<file path="src/rtl/dpo_byte_packer.sv">
// dpo_byte_packer
// Packs an 8-bit byte stream from the readout logic into 32-bit little-endian
// words and writes them into the DP output FIFO. A partial word is padded and
// flushed at end of event, or after FLUSH_TIMEOUT idle cycles.
//
// Ports:
//   clk_i        clock
//   rstn_i       asynchronous active-low reset
//   byte_dt_i    input byte
//   byte_vld_i   byte valid
//   byte_last_i  last byte of event (only meaningful with byte_vld_i)
//   byte_rdy_o   packer can accept a byte this cycle
//   fifo_dt_o    word to DP FIFO (holding register)
//   fifo_wr_o    DP FIFO write strobe
//   fifo_full_i  DP FIFO full
//   wrd_cnt_o    words written since reset, modulo 2^16
//   flsh_o       pulse when a padded word enters the holding register
//
// state | meaning
// IDLE  | lane 0, no partial word in the accumulator
// FILL  | 1..3 lanes filled, idle timer running
// TMO   | idle timer expired, waiting to move padded word into holding reg
module dpo_byte_packer #(
    parameter int unsigned FLUSH_TIMEOUT = 16,
    parameter logic [7:0]  PAD_BYTE      = 8'h00
) (
    input  logic        clk_i,
    input  logic        rstn_i,
    input  logic [7:0]  byte_dt_i,
    input  logic        byte_vld_i,
    input  logic        byte_last_i,
    output logic        byte_rdy_o,
    output logic [31:0] fifo_dt_o,
    output logic        fifo_wr_o,
    input  logic        fifo_full_i,
    output logic [15:0] wrd_cnt_o,
    output logic        flsh_o
);

    typedef enum logic [1:0] {
        ST_IDLE = 2'd0,
        ST_FILL = 2'd1,
        ST_TMO  = 2'd2
    } state_t;

    // Down-counter reloaded on every accepted byte; expiry when it reads zero
    // on a cycle without an accepted byte gives FLUSH_TIMEOUT idle cycles.
    localparam logic [7:0] TMO_LOAD = 8'(FLUSH_TIMEOUT - 1);

    state_t      state;
    logic [31:0] acc;
    logic [1:0]  lane;
    logic [31:0] hold;
    logic        hold_vld;
    logic [7:0]  tmo_cnt;
    logic [15:0] wrd_cnt;
    logic        flsh;

    logic        accept;
    logic        word_done;
    logic [31:0] byte_word;
    logic [31:0] tmo_word;

    assign fifo_wr_o  = hold_vld & ~fifo_full_i;
    assign byte_rdy_o = (state != ST_TMO) & (~hold_vld | ~fifo_full_i);
    assign fifo_dt_o  = hold;
    assign wrd_cnt_o  = wrd_cnt;
    assign flsh_o     = flsh;

    assign accept    = byte_vld_i & byte_rdy_o;
    assign word_done = byte_last_i | (lane == 2'd3);

    // byte_word: accumulator with the current byte merged and lanes above it
    // padded (no padding on lane 3). tmo_word: lanes from the current lane up
    // are padded since no byte has arrived for them.
    always_comb begin
        byte_word = acc;
        byte_word[{lane, 3'b000} +: 8] = byte_dt_i;
        tmo_word = acc;
        for (int i = 0; i < 4; i++) begin
            if (i > int'(lane)) begin
                byte_word[i*8 +: 8] = PAD_BYTE;
            end
            if (i >= int'(lane)) begin
                tmo_word[i*8 +: 8] = PAD_BYTE;
            end
        end
    end

    always_ff @(posedge clk_i or negedge rstn_i) begin
        if (!rstn_i) begin
            state    <= ST_IDLE;
            acc      <= '0;
            lane     <= '0;
            hold     <= '0;
            hold_vld <= 1'b0;
            tmo_cnt  <= '0;
            wrd_cnt  <= '0;
            flsh     <= 1'b0;
        end else begin
            flsh <= 1'b0;

            if (fifo_wr_o) begin
                hold_vld <= 1'b0;
                wrd_cnt  <= wrd_cnt + 16'd1;
            end

            if (state == ST_TMO) begin
                // Holding register free or draining this cycle: reload it.
                if (!hold_vld || fifo_wr_o) begin
                    hold     <= tmo_word;
                    hold_vld <= 1'b1;
                    flsh     <= 1'b1;
                    acc      <= '0;
                    lane     <= '0;
                    state    <= ST_IDLE;
                end
            end else if (accept) begin
                if (word_done) begin
                    hold     <= byte_word;
                    hold_vld <= 1'b1;
                    flsh     <= (lane != 2'd3);
                    acc      <= '0;
                    lane     <= '0;
                    state    <= ST_IDLE;
                end else begin
                    acc[{lane, 3'b000} +: 8] <= byte_dt_i;
                    lane    <= lane + 2'd1;
                    tmo_cnt <= TMO_LOAD;
                    state   <= ST_FILL;
                end
            end else if (state == ST_FILL) begin
                if (tmo_cnt == 8'd0) begin
                    state <= ST_TMO;
                end else begin
                    tmo_cnt <= tmo_cnt - 8'd1;
                end
            end
        end
    end

endmodule
</file>
<file path="config.mk">
export PLATFORM = asap7
export DESIGN_NAME = dpo_byte_packer
export DESIGN_NICKNAME = d
export VERILOG_FILES = /design/src/rtl/dpo_byte_packer.sv
export SDC_FILE = /design/constraint.sdc
export NUM_CORES = 1
export LEC_CHECK = 0
export ABC_AREA = 1
export BUFFER_PORTS_ARGS = -buffer_cell BUFx2_ASAP7_75t_R
export CAP_MARGIN = 20
export CORE_ASPECT_RATIO = 0.5
export CORE_MARGIN = 2
export CORE_UTILIZATION = 56
export CORNER = BC
export DETAILED_ROUTE_END_ITERATION = 7
export GPL_TIMING_DRIVEN = 0
export PLACE_DENSITY = 0.78
export SLEW_MARGIN = 20
export SYNTH_ARGS = -nofsm -noshare
export SYNTH_HDL_FRONTEND = slang
export SYNTH_SLANG_ARGS = --single-unit
</file>
<file path="constraint.sdc">
# times in ps, capacitances in fF
create_clock -name clk_i -period 540 [get_ports clk_i]
set_clock_uncertainty 15 [all_clocks]
set_input_delay 54 -clock clk_i [delete_from_list [all_inputs] [get_ports clk_i]]
set_output_delay 54 -clock clk_i [all_outputs]
set_load 0.5 [all_outputs]
</file>
-- Word level (Yosys, flattened, before mapping)
Index checks and enable logic that the tools add are counted.
- $mul: 0
- multiplexer cells: 37
- $add $sub $neg: 4
- equal/unequal tests: 8
- shift operators: 2
- reductions and logical operators: 12
- $lt $le $gt $ge: 6
- bitwise operators: 8
- div/mod/pow operators: 0
- operator list (kind ; number):
    2-to-1 mux 32 bit ; 8
    2-to-1 mux 8 bit ; 10
    bitwise mux 32 bit ; 1
    variable shift 8 x 7 -> 32 bit, first input constant ; 1
    indexed part select 8 x 7 -> 32 bit ; 1
    adder 16 x 1 -> 16 bit, second input constant ; 1
    2-to-1 mux 2 bit ; 8
    2-to-1 mux 1 bit ; 10
    logical NOT 8 bit ; 1
    != test 2 bit, second input constant ; 4
    subtractor 8 x 1 -> 8 bit, second input constant ; 1
    negator 5 -> 7 bit ; 1
    AND reduction 3 bit ; 2
    nonzero test 2 bit ; 3
    nonzero test 3 bit ; 2
    == test 2 bit, second input constant ; 2
    greater-or-equal comparator 1 x 2 -> 1 bit, first input constant ; 2
    > comparator 2 bit, first input constant ; 2
    AND reduction 4 bit ; 1
    bitwise AND 1 bit ; 3
    NOT 1 bit ; 3
    adder 2 x 1 -> 2 bit, second input constant ; 1
    == test 2 x 1 -> 1 bit, second input constant ; 1
    greater-or-equal comparator 2 bit, first input constant ; 1
    other kinds (6) ; 7
- memory bits (writable): 0
- latch bits: 0
- memory bits (read-only): 0
- register bits: 94
- logic and storage cells: 85
- memories: 0
- output and inout port bits: 51

-- Depth between registers and ports, before layout
Gate-level depths: netlist of the first run.
- depth in word-level cells: 7
- mapped depth: 8
- gate-level depth less buffers: 7

-- Worst setup path before layout of the first run
No wires, ideal clock.
- path type: register -> register
- start: reg state[0]
- end: reg hold[10], in the netlist fifo_dt_o[10]
- data required time: 509.9 ps
- buffers on the path: 2
- slack: 324.1 ps
- clock period less this slack: 215.9 ps
- setup time: 15.1 ps
- data arrival time: 185.7 ps
- cell stages (with the launch flop): 8
- path through: DFFASRHQNx1 INVx2 NOR2x2 OAI21x1 NOR2x1 BUFx6f BUFx3 AOI21x1
- longest elaborated chain between the ends: 5
- elaborated cells on any way between the ends: 9
- classes of those cells: 3 x eq/ne; 1 x mux; 2 x bitwise; 3 x reduce/logical
- RTL lines (what ; line ; RTL):
    start: declaration ; 50 ; state_t state;
    start signal: assignment ; 92 ; state <= ST_IDLE;
    start signal: assignment ; 116 ; state <= ST_IDLE;
    start signal: assignment ; 125 ; state <= ST_IDLE;
    != test 2 bit ; 65 ; assign byte_rdy_o = (state != ST_TMO) & (~hold_vld | ~fifo_full_i);
    bitwise AND 1 bit ; 65 ;
    bitwise AND 1 bit ; 70 ; assign accept = byte_vld_i & byte_rdy_o;
    nonzero test 2 bit (no line) ; - ;
    AND reduction 3 bit (no line) ; - ;
    end signal: assignment ; 111 ; hold <= tmo_word;
    end signal: assignment ; 120 ; hold <= byte_word;
    end: declaration ; 53 ; logic [31:0] hold;
Parallel ways exist; a longest one is shown, timed or not.
A chain may end at the register's enable or synchronous reset.

-- Final worst setup path of the first run
- start: reg state[0]
- end: reg hold[13], in the netlist fifo_dt_o[13]
Same word-level chain as after synthesis.

==> flow_summary.json, run 1 <==
{
  "outcome": "finished, final reports clean",
  "cts-resized-gates": 0,
  "vias": 4917,
  "ctsHoldBuffers": 0,
  "critPathLaunchType": "register",
  "hpwl_mm": 1.07,
  "drtPass1Iterations": 3,
  "multi_input_comb_area_um2": 32.7,
  "cpPeakStageDelay_ps": 61,
  "io_buffers": 63,
  "drive_gt1_frac": 0.174,
  "pwr_density_cell_nw_per_um2": 14600,
  "syn_area_um2": 71.9,
  "setup_viol": 0,
  "cts_setup_buffers": 0,
  "critPathMaxFanout": 10,
  "period_share": 0.447,
  "cp_cell_sequence": "INVx2 -> NOR2x2 -> OAI21x1 -> NOR2x1 -> BUFx6f -> BUFx3 -> AOI21x1",
  "die_h_um": 12.0,
  "ys_warn_count": 1,
  "hold_class": "input pin to asynchronous set/reset pin",
  "grt_pass1_wl_mm": 2.24,
  "p_switching_mw": 0.571,
  "cts_tree": "done",
  "detail-route-antenna-nets": 0,
  "vias_per_cell": 6.56,
  "num_antenna_cells": 0,
  "syn-mean-instance-area_um2": 0.137,
  "totalWireLength_mm": 1.38,
  "yosys.cell_types.count": 25,
  "p_leak_nw": 38.7,
  "worstSetupPathType": "register to register",
  "grt_usage": 0.0700,
  "r2r_start": "state[0]",
  "numCtsBuffers": 9,
  "fin_tns_setup_ps": 0,
  "first_iter_violations": 109,
  "cp-startpoint": "state[0]",
  "clock.fmax_mhz": 4140,
  "clk_latency_ps": 48,
  "start_util": 0.577,
  "finalNetCount": 699,
  "crit_required_ps": 559,
  "cap_viol_max_count": 0,
  "worst_slew_pin_slew_ps": 111,
  "ioPinCount": 64,
  "die-area_um2": 241,
  "ys_seq_area_frac": 0.453,
  "grt_max_degree": 46,
  "regArea_um2": 32.6,
  "finalMaxSlewViolations": 0,
  "clk_pin_slew_worst_paths_ps": 19,
  "area_delta_synth_final_pct": 16.7,
  "hold_ws_ps": 8.47,
  "ys_dominant_reg_cell": "DFFASRHQNx1",
  "async_flop_share": 1.00,
  "cpLargestDelayFamily": "buffers and inverters",
  "drc": 0,
  "cts.sinks": 86,
  "gp_congestion": 0.560,
  "cts_buffer_depth": 2,
  "seq_power_share": 0.319,
  "core-area_um2": 125,
  "period_minus_slack_ps": 241,
  "switching_share": 0.466,
  "htreeDepth": 3,
  "fill_cells": 709,
  "fin_util": 0.673,
  "rsz0062_at_grt": "no",
  "die_w_um": 20.0,
  "synth_seq_cells": 86,
  "internal-power_mw": 0.653,
  "grt_pass1_vias": 4460,
  "p_clk_frac": 0.119,
  "path_buf_inv": 3,
  "combinationalPowerShare": 0.562,
  "peakVddDrop_v": 0.00370,
  "row_count": 29,
  "end_kind": "register",
  "syn_inst": 525,
  "gr-total-overflow": 0,
  "crit_arrival_ps": 261,
  "maxSlewHeadroom": 0.653,
  "root_buffer": "BUFx4",
  "finalHoldViolCount": 0,
  "crit_slowest_cell": "DFFASRHQNx1",
  "wl_per_cell_um": 1.84
}
through the flow:
| stage | setup WS, ps | total power, mW | instances | instance area, µm² |
|---|---|---|---|---|
| floorplan | 324 | 0.953 | 610 | 75.7 |
| global placement | 299 | 1.08 | 731 | 81.9 |
| detailed placement | 299 | 1.09 | 732 | 82.3 |
| CTS | 302 | 1.23 | 748 | 83.9 |
| global route | 292 | 1.28 | 749 | 84.0 |
| finish | 299 | 1.22 | 749 | 84.0 |
registers in the layout, indices dropped and copies added (netlist names):
| signal | flops |
|---|---|
| lane | 2 |
| hold_vld | 1 |
| wrd_cnt_o | 16 |
| flsh_o | 1 |
| fifo_dt_o | 32 |
| state | 2 |
| tmo_cnt | 8 |
| acc | 24 |
cell usage in the layout (no fill, tap or decap), types with 3 or more instances in the layout:
cell / instances
AND2x2: 5
AND3x1: 14
AO21x1: 20
AO22x1: 13
AOI21x1: 50
AOI22x1: 17
BUFx2: 74
BUFx3: 7
BUFx4: 9
DFFASRHQNx1: 86
INVx1: 110
INVx2: 3
INVx3: 3
NAND2x1: 52
NAND3x1: 4
NOR2x1: 70
OAI21x1: 40
OAI22x1: 7
TIEHIx1: 86
XOR2x2: 8
cell usage after synthesis (7+ instances only):
cell type	instances	area [µm²]
INVx1	110	4.81
DFFASRHQNx1	86	32.6
NOR2x1	70	6.12
NAND2x1	52	4.55
AOI21x1	50	5.83
OAI21x1	40	4.67
AO21x1	20	1.75
AOI22x1	17	2.48
AND3x1	14	1.22
AO22x1	13	1.71
BUFx2	9	0.656
XOR2x2	8	1.28
OAI22x1	7	1.02
final cells by class:
class / instances / share of cell area
Inverter: 113 / 0.0594
Clock buffer: 13 / 0.0168
Multi-Input combinational cell: 307 / 0.390
Buffer: 18 / 0.0189
Sequential cell: 86 / 0.388
Tap cell: 58 / 0.0201
Clock inverter: 3 / 0.00260
Tie cell: 86 / 0.0448
Timing Repair Buffer: 65 / 0.0595
worst paths after layout:
path / end / slack, ps / cells after the start
max reg2reg: fifo_dt_o[13] / 299 / 7
min reg2reg: wrd_cnt_o[11] / 25 / 1
min: wrd_cnt_o[4] / 8 / 2
max in group asynchronous: tmo_cnt[3] / 424 / 3
min in group clk_i: acc[0] / 9 / 3
max: fifo_dt_o[13] / 299 / 7
logic make-up (layout without fill, tap and decap cells):
group | count (synthesis) | count (layout) | share of synthesized area
xor gates and xnor gates | 8 | 8 | 0.0178
and+or+nand+nor | 151 | 151 | 0.193
other | 1 | 86 | 0.000608
buffers and inverters | 131 | 212 | 0.0914
AOI/OAI and AO/OA | 148 | 148 | 0.244
DFF | 86 | 86 | 0.453
power groups by stage:
stage	registers [mW]	logic, mW	clock network [mW]
after CTS	0.391	0.693	0.147
after detailed placement	0.397	0.692	0
after global placement	0.396	0.684	0
final	0.390	0.688	0.145
after floorplan	0.392	0.561	0
after global routing	0.395	0.727	0.154
worst register-to-register path, stage by stage, from the launching register on:
cell and delay [ps]:
DFFASRHQNx1 61, INVx2 17, NOR2x2 17, OAI21x1 31, NOR2x1 23, BUFx6f 21, BUFx3 29, AOI21x1 14
metal layers:
metal,routed length [µm],vias to the layer above,global-route usage
M6,0,0,0
M1,-,1887,-
M4,130,53,0.0245
M3,654,252,0.136
M7,0,-,0
M5,48,0,0.0173
M2,547,2725,0.164
(Power assumes the default switching activity.)
==> inputs of run 2 (changes only) <==
--- a/config.mk
+++ b/config.mk
@@ -10,7 +10,7 @@
 export CAP_MARGIN = 20
 export CORE_ASPECT_RATIO = 0.5
 export CORE_MARGIN = 2
-export CORE_UTILIZATION = 56
+export CORE_UTILIZATION = 53
 export CORNER = BC
 export DETAILED_ROUTE_END_ITERATION = 7
 export GPL_TIMING_DRIVEN = 0
==> constraint.sdc (replaced) <==
# times in ps, capacitances in fF
create_clock -name clk_i -period 210 [get_ports clk_i]
set_clock_uncertainty 15 [all_clocks]
set_input_delay 21 -clock clk_i [delete_from_list [all_inputs] [get_ports clk_i]]
set_output_delay 21 -clock clk_i [all_outputs]
set_load 0.5 [all_outputs]
==> run 2 against run 1 <==
- critical endpoint is now fifo_dt_o[17]
- sequential power grew to 2.6 times the previous value
- sequential cell count did not move
- register-to-register slack lost 300 ps
- cell count is 6.0% higher
- critical path type unchanged
- combinational power rose to 2.8 times the previous value
- clock power grew to 2.7 times the previous value
- worst setup slack got worse by 300 ps
- total power grew to 2.7 times the previous value
- maximum frequency rose by 16%
- cell area rose by 5.0%
==> flow_summary.json, run 2 (synthesized netlist as in run 1, its figures left out) <==
{
  "outcome": "finished, final reports clean",
  "num_antenna_cells": 0,
  "cts_buffer_depth": 2,
  "die-area_um2": 251,
  "r2r_slack_ps": 1,
  "vias_per_cell": 6.61,
  "htreeDepth": 3,
  "hp-start": "byte_dt_i[7]",
  "rsz0062_at_grt": "yes",
  "pwr_density_cell_nw_per_um2": 37600,
  "ioPinCount": 64,
  "crit_required_ps": 230,
  "core-area_um2": 129,
  "p_total_mw": 3.32,
  "gr-total-overflow": 0,
  "finalNetCount": 744,
  "r2r-end": "fifo_dt_o[17]",
  "totalWireLength_mm": 1.49,
  "crit_arrival_ps": 229,
  "holdPathStages": 5,
  "maxSlewHeadroom": 0.582,
  "clock.fmax_mhz": 4790,
  "start_util": 0.560,
  "finalHoldViolCount": 0,
  "die_w_um": 20.5,
  "critPathLaunchType": "register",
  "hold_class": "input pin to register",
  "mostFrequentLayoutCells": "110 x INVx1, 104 x BUFx2, 86 x DFFASRHQNx1, 86 x TIEHIx1, 66 x NOR2x1",
  "drtPass1Iterations": 3,
  "cts_tree": "done",
  "p_switching_mw": 1.52,
  "end_kind": "register",
  "detail-route-antenna-nets": 0,
  "die_h_um": 12.2,
  "internal-power_mw": 1.79,
  "hold_end": "acc[15]",
  "setup_viol": 0,
  "hpwl_mm": 1.09,
  "period_minus_slack_ps": 209,
  "worstSetupPathType": "register to register",
  "r2r_start": "hold_vld",
  "clk_latency_ps": 48,
  "place_ws_ps": -26.3,
  "gp_congestion": 0.550,
  "cts.sinks": 86,
  "worst_slew_pin_slew_ps": 134,
  "area_delta_synth_final_pct": 22.6,
  "period_share": 0.994,
  "clk_pin_slew_worst_paths_ps": 21,
  "grt_pass1_wl_mm": 2.43,
  "combinationalPowerShare": 0.581,
  "grt_usage": 0.0742,
  "io_buffers": 63,
  "row_count": 29,
  "p_clk_frac": 0.118,
  "wl_per_cell_um": 1.87,
  "grt_pass1_vias": 4963,
  "root_buffer": "BUFx4",
  "cap_viol_max_count": 0,
  "grt_max_degree": 48,
  "largest_reg_flops": 32,
  "drive_gt1_frac": 0.235,
  "numCtsBuffers": 9,
  "peakVddDrop_v": 0.0107,
  "p_leak_nw": 42.0,
  "reg2reg_depth": 8,
  "critPathMaxFanout": 10,
  "seq_power_share": 0.301,
  "worst_slack_ps": 1.26,
  "switching_share": 0.459,
  "first_iter_violations": 126,
  "drc": 0,
  "finalMaxSlewViolations": 0,
  "vias": 5250,
  "final_common_cell": "INVx1"
}
[run 2: changes by cell type in the layout (fill, tap and decap cells not counted), sizes merged]
cell,before,now
BUF,96,142
INV,116,115
[run 2: power groups by stage]
stage	Sequential, mW	Clock [mW]	Combinational, mW
floorplan	1.01	0	1.44
global placement	1.02	0	1.76
CTS	0.999	0.396	1.91
finish	0.998	0.392	1.93
detailed placement	1.02	0	1.78
global route	1.01	0.413	2.04
[run 2: worst max path at each step]
stage          startpoint             to  slack [ps]
2_1_floorplan    state[0]  fifo_dt_o[10]          -6
3_3_place_gp     state[0]  fifo_dt_o[13]         -24
3_5_place_dp     state[0]  fifo_dt_o[13]         -26
4_1_cts           lane[0]  fifo_dt_o[15]           1
5_1_grt          hold_vld  fifo_dt_o[19]          -4
6_report         hold_vld  fifo_dt_o[17]           1
[run 2: worst max-delay path, stage by stage, from the launching register on]
cell and delay (ps):
DFFASRHQNx1 46, INVx1 16, NAND2x2 13, OAI21x1 16
NOR2x1 17, BUFx6f 19, BUFx4f 22, NOR2x1 12
AOI21x1 10
[run 2: layer usage]
metal / track usage / part of all wire / wire, µm
M7: 0 / 0 / 0
M6: 0 / 0 / 0
M5: 0.0188 / 0.038 / 56
M4: 0.0216 / 0.10 / 156
M3: 0.151 / 0.50 / 737
M2: 0.169 / 0.36 / 536
[run 2: per-stage QoR]
step,utilization,setup TNS (ps),cell area [µm²],cells,hold slack [ps]
after floorplan,-,-154,75.7,610,-10.9
after global placement,0.637,-962,81.9,731,24.0
after detailed placement,0.640,-1087,82.3,732,22.4
after CTS,0.683,0,87.8,792,0.193
after global routing,0.686,-36.8,88.2,794,1.73
final,0.686,0,88.2,794,2.25
[run 2: repair_timing]
| action | in CTS | in global routing |
|---|---|---|
| hold buffers | 33 | 0 |
| pin swaps | 1 | 3 |
| hold endpoints to repair | 101 | 0 |
| setup endpoints to repair | 66 | 53 |
| setup buffers | 11 | 2 |
| gates resized for setup | 8 | 6 |
[run 2: layout make-up]
class,count,area (µm²)
plain buffers,18,1.72
clock buffers,14,1.55
repair buffers,110,8.53
multi-input cells,307,33.2
well taps,58,1.69
clock inverters,2,0.175
tie cells,86,3.76
inverters,113,4.99
fillers,719,40.3
flip-flops and latches,86,32.6
